File: src/rtl/feature_desc_gen_if.sv
// Pixel-pair input stream and descriptor output stream of feature_desc_gen.
// Both streams use valid/ready: a beat transfers on a rising edge with valid&ready=1,
// and the sender holds its valid and data stable until that transfer happens.
interface feature_desc_gen_if #(
    parameter int PIX_W  = 8,
    parameter int DESC_W = 16
);
    logic              in_valid;
    logic              in_ready;
    logic              in_first;
    logic [PIX_W-1:0]  p_a;
    logic [PIX_W-1:0]  p_b;
    logic              out_valid;
    logic              out_ready;
    logic [DESC_W-1:0] desc;

    modport master (
        output in_valid, in_first, p_a, p_b, out_ready,
        input  in_ready, out_valid, desc
    );

    modport slave (
        input  in_valid, in_first, p_a, p_b, out_ready,
        output in_ready, out_valid, desc
    );
endinterface

File: src/rtl/feature_desc_gen.sv
// Packs one (p_a > p_b) bit per accepted pixel pair into a DESC_W-bit binary descriptor.
// Optional FEATURE_DESC_THRESH_EN adds a thresh port: bit = (p_a > p_b + thresh).
module feature_desc_gen #(
    parameter int PIX_W  = 8,
    parameter int DESC_W = 16
) (
    input  logic              clk,
    input  logic              rst_n,
    feature_desc_gen_if.slave bus,
    output logic [15:0]       desc_cnt,
    output logic              sync_err,
`ifdef FEATURE_DESC_THRESH_EN
    input  logic [PIX_W-1:0]  thresh,
`endif
    output logic              state_dbg
);
    localparam int IDX_W = (DESC_W > 1) ? $clog2(DESC_W) : 1;
    localparam logic [IDX_W-1:0] IDX_LAST = IDX_W'(DESC_W - 1);

    typedef enum logic {COLLECT = 1'b0, HOLD = 1'b1} state_t;

    state_t            state;
    state_t            state_nxt;
    logic [IDX_W-1:0]  idx;
    logic [DESC_W-1:0] desc_q;
    logic              in_ready_c;
    logic              out_valid_c;
    logic              accept;
    logic              resync;
    logic              pair_bit;

    assign accept = bus.in_valid & in_ready_c;
    // in_first in the middle of a descriptor restarts it with this pair as bit 0
    assign resync = accept & bus.in_first & (idx != '0);

`ifdef FEATURE_DESC_THRESH_EN
    assign pair_bit = ({1'b0, bus.p_a} > ({1'b0, bus.p_b} + {1'b0, thresh}));
`else
    assign pair_bit = (bus.p_a > bus.p_b);
`endif

    always_ff @(posedge clk or negedge rst_n) begin
        if (!rst_n) state <= COLLECT;
        else        state <= state_nxt;
    end

    always_comb begin
        state_nxt = state;
        case (state)
            COLLECT: if (accept && !resync && idx == IDX_LAST) state_nxt = HOLD;
            HOLD:    if (bus.out_ready) state_nxt = COLLECT;
            default: state_nxt = COLLECT;
        endcase
    end

    always_comb begin
        in_ready_c  = (state == COLLECT);
        out_valid_c = (state == HOLD);
    end

    always_ff @(posedge clk or negedge rst_n) begin
        if (!rst_n) begin
            idx      <= '0;
            desc_q   <= '0;
            desc_cnt <= '0;
            sync_err <= 1'b0;
        end else begin
            sync_err <= resync;
            if (accept) begin
                if (resync) begin
                    desc_q[0] <= pair_bit;
                    idx       <= IDX_W'(1);
                end else begin
                    desc_q[idx] <= pair_bit;
                    idx         <= (idx == IDX_LAST) ? '0 : idx + IDX_W'(1);
                end
            end
            if (out_valid_c && bus.out_ready) desc_cnt <= desc_cnt + 16'd1;
        end
    end

    assign bus.in_ready  = in_ready_c;
    assign bus.out_valid = out_valid_c;
    assign bus.desc      = desc_q;
    assign state_dbg     = state;
endmodule

File: src/flat_wrapper.sv
// flat-port wrapper written by rule: the top's interface ports become plain ports
module feature_desc_gen_flat 
#(
    parameter int PIX_W  = 8,
    parameter int DESC_W = 16
)
  (clk, rst_n, desc_cnt, sync_err, state_dbg, bus_in_valid, bus_in_first, bus_p_a, bus_p_b, bus_out_ready, bus_in_ready, bus_out_valid, bus_desc);
  feature_desc_gen_if #(.PIX_W(PIX_W), .DESC_W(DESC_W)) bus_i ();
  input  logic clk;
  input  logic rst_n;
  output logic [15:0] desc_cnt;
  output logic sync_err;
  output logic state_dbg;
  input wire logic [$bits(bus_i.in_valid)-1:0] bus_in_valid;
  input wire logic [$bits(bus_i.in_first)-1:0] bus_in_first;
  input wire logic [$bits(bus_i.p_a)-1:0] bus_p_a;
  input wire logic [$bits(bus_i.p_b)-1:0] bus_p_b;
  input wire logic [$bits(bus_i.out_ready)-1:0] bus_out_ready;
  output wire logic [$bits(bus_i.in_ready)-1:0] bus_in_ready;
  output wire logic [$bits(bus_i.out_valid)-1:0] bus_out_valid;
  output wire logic [$bits(bus_i.desc)-1:0] bus_desc;
  assign bus_i.in_valid = bus_in_valid;
  assign bus_i.in_first = bus_in_first;
  assign bus_i.p_a = bus_p_a;
  assign bus_i.p_b = bus_p_b;
  assign bus_i.out_ready = bus_out_ready;
  assign bus_in_ready = bus_i.in_ready;
  assign bus_out_valid = bus_i.out_valid;
  assign bus_desc = bus_i.desc;
  feature_desc_gen #(.PIX_W(PIX_W), .DESC_W(DESC_W)) u_core (.clk(clk), .rst_n(rst_n), .bus(bus_i), .desc_cnt(desc_cnt), .sync_err(sync_err), .state_dbg(state_dbg));
endmodule
File: config.mk
export PLATFORM = ihp-sg13g2
export DESIGN_NAME = feature_desc_gen_flat
export DESIGN_NICKNAME = d
export VERILOG_FILES = /design/src/rtl/feature_desc_gen_if.sv /design/src/rtl/feature_desc_gen.sv /design/src/flat_wrapper.sv
export SDC_FILE = /design/constraint.sdc
export NUM_CORES = 1
export LEC_CHECK = 0
export BUFFER_PORTS_ARGS = -buffer_cell sg13g2_buf_4
export CAP_MARGIN = 20
export CORE_MARGIN = 24
export CORE_UTILIZATION = 45
export DETAILED_ROUTE_END_ITERATION = 16
export HOLD_SLACK_MARGIN = 0.06
export PLACE_DENSITY_LB_ADDON = 0.08
export SYNTH_ARGS = -nofsm -noshare
export SYNTH_HDL_FRONTEND = slang
export SYNTH_SLANG_ARGS = --single-unit
export TNS_END_PERCENT = 1
File: constraint.sdc
create_clock -name clk -period 3.4 [get_ports clk]
set_clock_uncertainty 0.2 [all_clocks]
set_input_delay 0.51 -clock clk [delete_from_list [all_inputs] [get_ports clk]]
set_output_delay 0.51 -clock clk [all_outputs]
set_load 0.01 [all_outputs]
* Word level (Yosys, flattened, before mapping) *
Index checks and enable logic that the tools add are counted.
W data, S select, Z words.

cells by class
  add/subtract/negate cells = 2
  $lt $le $gt $ge = 3
  multiplexer cells = 9
  equality and inequality tests = 1
  bitwise operators = 5
  reduce and logical (&&, ||, !) cells = 7

operator list
  kind                     count
  $add A16 B1 Y16 const B  1
  $bwmux W16               1
  $gt A8 B8 Y1             1
  $mux W4                  2
  $lt A4 B5 Y1 const B     1
  $add A4 B1 Y4 const B    1
  $demux W1 S4             1
  $eq A4 B4 Y1 const B     1
  $ge A4 B1 Y1 const B     1
  $logic_and A1 B1 Y1      4
  $mux W1                  4
  $reduce_bool A4 Y1       1
  $and A1 B1 Y1            3
  $not A1 Y1               2
  $pmux W1 S2              1
  $reduce_and A2 Y1        1
  $logic_not A1 Y1         1

word-level totals
  logic and storage cells = 33
  register bits after elaboration = 38
  input bits = 21
  output and inout port bits = 36

* Longest topological paths before layout *
Gate-level depths: netlist of run 1.

  word-level depth = 9
  gate-level depth with buffers = 7
  mapped depth without buffers = 5

* Least setup slack after synthesis of run 1 *
Ideal clock, no wire load.

  kind = input-to-reg
  start = in bus_out_ready
  end = reg u_core.desc_cnt[15]
  library setup time = 0.123 ns
  required time = 3.077 ns
  data arrival time = 1.297 ns
  buffers on the path = 0
  stages = 5
  setup slack = 1.780 ns
  path through = and4_2 nand3_1 nor3_2 nand4_1 xnor2_1

on the way
  longest elaborated chain between the ends = 1

ends and longest elaborated chain
  what                  line                    RTL
  start, declared       flat_wrapper.sv:18      input wire logic [$bits(bus_i.out_ready)-1:0] bus_out_ready;
  $logic_and A1 B1 Y1   feature_desc_gen.sv:78  if (out_valid_c && bus.out_ready) desc_cnt <= desc_cnt + 16'd1;
  end signal, assigned  feature_desc_gen.sv:78
  end, declared         feature_desc_gen.sv:10  output logic [15:0] desc_cnt,

No other way between the ends.
A chain may end at the register's enable or synchronous reset.

* Worst setup path after layout of run 1 *
  start = in bus_p_b[4]
  end = reg u_core.desc_q[9], in the netlist u_core.bus.desc[9]

on the way
  longest elaborated chain between the ends = 2

ends and longest elaborated chain
  what                           line                    RTL
  start, declared                flat_wrapper.sv:17      input wire logic [$bits(bus_i.p_b)-1:0] bus_p_b;
  $gt A8 B8 Y1                   feature_desc_gen.sv:39  assign pair_bit = (bus.p_a > bus.p_b);
  $bwmux W16                     feature_desc_gen.sv:74  desc_q[idx] <= pair_bit;
  end signal, assigned by index  feature_desc_gen.sv:74
  end, declared                  feature_desc_gen.sv:25  logic [DESC_W-1:0] desc_q;

No other way between the ends.

==> summary.md, run 1 <==
| Metric | Value |
|---|---|
| Status | `finished, final reports clean` |
| Synth unique cells | `23` |
| Dominant cell type by area after synthesis | `dfrbpq_1` |
| Post-Route Hold Slack | `82.4 ps` |
| Initial core utilization | `0.467` |
| WL final | `6600 um` |
| Seq/Total Area, Yosys | `0.561` |
| Drt initial violations | `64` |
| Tap Cells | `0` |
| Synth-to-Final Area Change | `29.8%` |
| Final HPWL DP | `5270 um` |
| Die area | `0.0179 sq mm` |
| Area share of the largest cell type after synthesis | `0.561` |
| Slew @ Worst Pin | `410 ps` |
| Cell Int Power | `0.851 mW` |
| Slowest CP cell | `buf_1` |
| CTS H-tree depth | `3` |
| Leak | `204 nW` |
| Synth Flop Type | `dfrbpq_1` |
| Total core area | `0.00711 sq mm` |
| Seq cells post-synth | `38` |
| Clk buf depth | `2` |
| CTS tree | `done` |
| Top cells by area, synth | `dfrbpq_1 (56%), xnor2_1 (5.7%), a21oi_1 (5.5%)` |
| Setup Buffers After CTS | `0` |
| Gr usage total | `0.0537` |
| First-pass GRT wire length | `10400 um` |
| Critical path type | `in2reg` |
| Combinational share of power | `0.151` |
| DR DRC count | `0` |
| Final period util | `0.477` |
| DIE HEIGHT | `134 um` |
| Ports | `57` |
| Total negative slack | `0 ps` |
| Post-layout min period | `1620 ps` |
| Slowest Stage Delay on Critical Path | `200 ps` |
| Crit path DAT | `1520 ps` |
| GRT overflow | `0` |
| Max-fanout violation count | `0` |
| Vias in the first global route | `1614` |
| CP endpoint kind | `register` |
| Max_slew headroom | `0.837` |
| YS warnings | `1` |
| Most common cell in the netlist | `dfrbpq_1` |
| DR vias/cell | `5.80` |
| Area after DPL | `0.00417 sq mm` |
| Reg power frac | `0.659` |
| Synthesized area | `0.00332 sq mm` |
| Most frequent CP cell | `buf_1` |
| Power per cell area | `244 mW/mm^2` |
| Critical-path cell list | `buf_4 > inv_1 > a221oi_1 > nand3_1 > o21ai_1 > buf_1 > buf_1 > a21oi_1` |
| Drt wl/cell | `24.7 um` |
| Final Core Density | `0.606` |
| Worst Path Buf+Inv | `4` |
| Synth Area per Inst | `17.0 sq um` |
| Share of cells above drive strength 1 | `0.255` |
| DRT antenna net count | `0` |
| Number of cells upsized or downsized after cts | `0` |
| Max rail drop VDD | `2.01 mV` |
| Hold crit path type | `reg2reg` |
| Pwr Total | `1.05 mW` |
| 1st-pass router iterations | `4` |
| Crit path max fanout | `8` |
| Skew-Pair Late Insertion Delay | `230 ps` |
| F_max | `617 MHz` |
| Register area | `0.00186 sq mm` |
| Area of the multi-input gates | `0.00132 sq mm` |
| Vias | `1548` |
| N_diodes | `0` |
| # fillers | `368` |
| Cells after synthesis | `195` |
| Placer Congestion | `0.499` |
| # clock sinks | `38` |
| Cell family contributing the most delay on the critical path | `buffers and inverters` |
| Port Buf Inserts | `56` |
| Switch Pwr | `0.198 mW` |
| Die Wd | `134 um` |
| RSZ-0062 raised after global routing | `false` |
| TritonCTS Buffers | `9` |
| Clk pin slew, worst setup/hold paths | `40 ps` |
| Site row count | `22` |
| Post-route cell area | `0.00431 sq mm` |
| Max Cap Viol | `0` |
| Critical Path Start Type | `input port` |
| Antenna violations before repair | `0` |
| Final Setup Violations | `0` |
| Sw frac | `0.189` |
| Required time of the worst setup path | `3300 ps` |
| Hold_buf cts | `0` |
| Nets | `288` |
| Final hold violation count | `0` |
| Root Buffer | `buf_4` |
| Largest net degree at the start of global routing | `9` |
| Top cells by count, synth | `dfrbpq_1 (38), a21oi_1 (20), nor2_1 (16)` |
| Synth Net Count | `216` |
| Clock power frac | `0.190` |
| Max Slew Vio Count | `0` |
[sequential cells by signal, indices dropped and copies added, names as in the netlist]
register	count
u_core.idx	4
u_core.bus.out_valid	1
u_core.bus.desc	16
u_core.sync_err	1
u_core.desc_cnt	16
[layout by cell type (no fill, tap or decap), drive strengths merged]
cell / Yosys / routed
nor2: 16 / 16
a21oi: 20 / 20
nand2: 15 / 15
and3: 1 / 1
a22oi: 8 / 8
and2: 2 / 2
inv: 15 / 17
nand2b: 7 / 7
nor2b: 7 / 7
o21ai: 10 / 10
nand4: 4 / 4
dfrbpq: 38 / 38
and4: 1 / 1
nor4: 6 / 6
a221oi: 2 / 2
nand3: 10 / 10
nor3: 10 / 10
xor2: 3 / 3
buf: 7 / 77
xnor2: 13 / 13
[per-layer routing]
| metal | up-vias | routed length [um] | global-route usage | share of wire |
|---|---|---|---|---|
| Metal1 | 844 | - | - | - |
| Metal4 | 0 | 144 | 0 | 0.022 |
| Metal5 | - | 0 | 0 | 0 |
| Metal2 | 673 | 3620 | 0.140 | 0.55 |
| Metal3 | 31 | 2840 | 0.0818 | 0.43 |
[metrics by stage]
stage,setup slack (ps),cells
after floorplan,1780,195
after global placement,1590,256
after detailed placement,1570,256
after CTS,1810,267
after global routing,1670,267
final,1780,267
[cell type report]
cell class,instances,share of cell area
flip-flops and latches,38,0.432
multi-input cells,135,0.307
repair buffers,68,0.209
clock buffers,9,0.0303
inverters,15,0.0190
clock inverters,2,0.00253
[kinds of logic after synthesis]
kind of cell    after synthesis  share of synthesized area
compound gates               40                      0.117
xor+xnor                     16                     0.0700
buf+inv                      22                     0.0405
flops                        38                      0.561
simple gates                 79                      0.212
[final timing paths]
path | endpoint | slack, ps | start | cells after the start
max | u_core.bus.desc[9]$_DFFE_PN0P_ | 1780 | bus_p_b[4] | 8
min | u_core.desc_cnt[15]$_DFFE_PN0P_ | 80 | u_core.desc_cnt[15]$_DFFE_PN0P_ | 1
max reg2reg | u_core.desc_cnt[15]$_DFFE_PN0P_ | 1920 | u_core.bus.out_valid$_DFF_PN0_ | 5
min reg2reg | u_core.desc_cnt[15]$_DFFE_PN0P_ | 80 | u_core.desc_cnt[15]$_DFFE_PN0P_ | 1
max in group asynchronous | u_core.bus.out_valid$_DFF_PN0_ | 2210 | rst_n | 3
min in group asynchronous | u_core.desc_cnt[13]$_DFFE_PN0P_ | 290 | rst_n | 1
[power by group through the flow]
stage / registers (mW) / clock network, mW / logic (mW)
2_1_floorplan: 0.702 / 0 / 0.0566
3_3_place_gp: 0.699 / 0 / 0.161
3_5_place_dp: 0.699 / 0 / 0.161
4_1_cts: 0.692 / 0.205 / 0.163
5_1_grt: 0.696 / 0.225 / 0.178
6_report: 0.691 / 0.199 / 0.159
Note: power is estimated with default switching activity, not from simulation.
==> inputs of run 2 (changes only) <==
Clock period 3.4 ns to 1.3 ns, I/O delays scaled along.
==> run 2 against run 1 <==
Against the previous run: utilization up 4.6 points; combinational power grew to 2.8 times the previous value; sequential share of layout area shrank 3.0 points.
==> summary.md, run 2 (synthesis gave the netlist of run 1 again) <==
| Metric | Value |
|---|---|
| Final period util | `0.991` |
| Drt wl/cell | `22.5 um (-9.1%)` |
| Worst reg-to-reg setup slack | `30 ps (-1890 ps)` |
| # fillers | `348 (-5.4%)` |
| Required time of the worst setup path | `1210 ps (-2090 ps)` |
| Clk pin slew, worst setup/hold paths | `40 ps (about the same)` |
| Placer Congestion | `0.500 (+0.16%)` |
| Skew-Pair Late Insertion Delay | `230 ps (about the same)` |
| CTS H-tree depth | `3 (unchanged)` |
| Clk buf depth | `2 (unchanged)` |
| Final HPWL DP | `5420 um (+3.0%)` |
| Switch Pwr | `0.533 mW (+170%)` |
| Total core area | `0.00711 sq mm (unchanged)` |
| RSZ-0062 raised after global routing | `true` |
| Hold crit path type | `in2reg` |
| Vias in the first global route | `1711 (+6.0%)` |
| Vias | `1646 (+6.3%)` |
| Crit path DAT | `1200 ps (-320 ps)` |
| Final hold violation count | `0 (unchanged)` |
| First-pass GRT wire length | `10700 um (+2.8%)` |
| Slowest Stage Delay on Critical Path | `400 ps (+200 ps)` |
| Root Buffer | `buf_4` |
| F_max | `776 MHz` |
| N_diodes | `0 (unchanged)` |
| Pwr Total | `2.83 mW (+170%)` |
| Max-fanout violation count | `0 (unchanged)` |
| R2R depth | `6 (+1)` |
| Post-layout min period | `1290 ps` |
| R2R Path End | `u_core.desc_cnt[10]$_DFFE_PN0P_` |
| Final Setup Violations | `0 (unchanged)` |
| Max Cap Viol | `0 (unchanged)` |
| Ports | `57 (unchanged)` |
| Non-filler instance count after layout | `300 (+12%)` |
| Synth-to-Final Area Change | `39.7%` |
| Largest net degree at the start of global routing | `9 (unchanged)` |
| WL final | `6740 um (+2.2%)` |
| Most common cell after layout, fill and taps aside | `buf_4` |
| Nets | `316 (+9.7%)` |
| Critical Path Stages | `5 (-3)` |
| Max rail drop VDD | `8.47 mV (+320%)` |
| Critical path type | `in2reg` |
| Combinational share of power | `0.160 (+0.009)` |
| Power per cell area | `610 mW/mm^2 (+150%)` |
| Crit path max fanout | `7 (-1)` |
| Slew @ Worst Pin | `224 ps (-185 ps)` |
| Drt initial violations | `92 (+44%)` |
| Post-route cell area | `0.00464 sq mm (+7.7%)` |
| 1st-pass router iterations | `4 (unchanged)` |
| Leak | `189 nW (-7.1%)` |
| Site row count | `22 (unchanged)` |
| Clock power frac | `0.202 (+0.012)` |
| Status | `finished, final reports clean` |
| CTS tree | `done` |
| Worst setup endpoint | `u_core.sync_err$_DFF_PN0_` |
| Area of the multi-input gates | `0.00133 sq mm (+0.82%)` |
| Most frequent CP cell | `dlygate4sd3_1` |
| Worst Path Buf+Inv | `4 (unchanged)` |
| Max Slew Vio Count | `0 (unchanged)` |
| Cell Int Power | `2.30 mW (+170%)` |
| Share of cells above drive strength 1 | `0.257 (+0.00199)` |
| Critical Path Start Type | `input port` |
| Tap Cells | `0 (unchanged)` |
| Gr usage total | `0.0549 (+0.00119)` |
| Post-Route Hold Slack | `81.7 ps (-0.659 ps)` |
| Antenna violations before repair | `0 (unchanged)` |
| Critical-path cell list | `buf_4 > dlygate4sd3_1 > inv_1 > nor3_1 > dlygate4sd3_1` |
| CP endpoint kind | `register` |
| DR DRC count | `0 (unchanged)` |
| DIE HEIGHT | `134 um (unchanged)` |
| Commonest cells after routing, fill and taps aside | `buf_4 (66), buf_1 (35), dfrbpq_1 (35)` |
| DR vias/cell | `5.49 (-5.4%)` |
| Crit path from | `bus_in_first` |
| DRT antenna net count | `0 (unchanged)` |
| Slowest CP cell | `dlygate4sd3_1` |
| Port Buf Inserts | `56 (unchanged)` |
| Sw frac | `0.188 (-0.000785)` |
| Register area | `0.00187 sq mm (+0.29%)` |
| Initial core utilization | `0.467 (unchanged)` |
| TritonCTS Buffers | `9 (unchanged)` |
| Critical R2R Launch | `u_core.desc_cnt[1]$_DFFE_PN0P_` |
| Inst Count DP | `278 (+8.6%)` |
| Max_slew headroom | `0.910 (+0.0739)` |
| # clock sinks | `38 (unchanged)` |
| Reg power frac | `0.638 (-0.021)` |
| Area after DPL | `0.00436 sq mm (+4.7%)` |
| Die Wd | `134 um (unchanged)` |
| Die area | `0.0179 sq mm (unchanged)` |
| GRT overflow | `0 (unchanged)` |
| Cell family contributing the most delay on the critical path | `buffers and inverters` |
-- run 2: cell count changes in the layout (fill, tap and decap cells not counted) --
cell and delta:
buf_1 +23, dlygate4sd3_1 +5, buf_2 +3, dfrbpq_1 -3
dfrbpq_2 +3, buf_4 +1, buf_8 +1, nor4_1 -1
nor4_2 +1
-- run 2: repair_timing --
item / CTS / global route
hold buffers: 5 / 0
setup buffers: 0 / 1
endpoints found under the setup margin: 0 / 9
endpoints found under the hold margin: 7 / 0
gates resized for setup: 0 / 1
-- run 2: final cells by class --
| type | instances | share of cell area |
|---|---|---|
| Inverter | 15 | 0.0176 |
| Timing Repair Buffer | 96 | 0.254 |
| Sequential cell | 38 | 0.403 |
| Clock buffer | 14 | 0.0360 |
| Clock inverter | 2 | 0.00235 |
| Multi-Input combinational cell | 135 | 0.288 |
-- run 2: power groups by stage --
| stage | clock (mW) | combinational (mW) | sequential, mW |
|---|---|---|---|
| after floorplan | 0 | 0.148 | 1.84 |
| after global placement | 0 | 0.448 | 1.82 |
| after detailed placement | 0 | 0.446 | 1.83 |
| after CTS | 0.588 | 0.462 | 1.81 |
| after global routing | 0.641 | 0.504 | 1.82 |
| final | 0.572 | 0.452 | 1.81 |
-- run 2: stage by stage --
stage	utilization	setup TNS, ps	setup slack, ps
finish	0.653	0	11.6
detailed placement	0.614	-199	-63.0
CTS	0.650	0	5.28
global placement	0.614	-116	-54.3
floorplan	-	0	5.16
global route	0.653	-239	-68.0
-- run 2: worst min path at each step --
stage                                                  to                       startpoint  cells after the start  slack [ps]
after floorplan            u_core.bus.out_valid$_DFF_PN0_                    bus_out_ready                      1          70
after global placement    u_core.desc_cnt[15]$_DFFE_PN0P_  u_core.desc_cnt[15]$_DFFE_PN0P_                      1          80
after detailed placement  u_core.desc_cnt[15]$_DFFE_PN0P_  u_core.desc_cnt[15]$_DFFE_PN0P_                      1          80
after CTS                  u_core.bus.out_valid$_DFF_PN0_                     bus_in_first                      4          70
after global routing       u_core.bus.desc[0]$_DFFE_PN0P_                     bus_in_first                      3          80
final                      u_core.bus.out_valid$_DFF_PN0_                     bus_in_first                      4          80
-- run 2: tightest hold or removal path, stage by stage --
cell	delay (ps)
buf_4	90
nor4_1	60
nand2_1	80
o21ai_1	50
-- run 2: routing by layer --
| layer | wire [um] | global-route usage | vias to the layer above | part of all wire |
|---|---|---|---|---|
| Metal1 | - | - | 910 | - |
| Metal2 | 3660 | 0.140 | 699 | 0.54 |
| Metal3 | 2920 | 0.0858 | 37 | 0.43 |
| Metal4 | 153 | 0 | 0 | 0.023 |
| Metal5 | 0 | 0 | - | 0 |
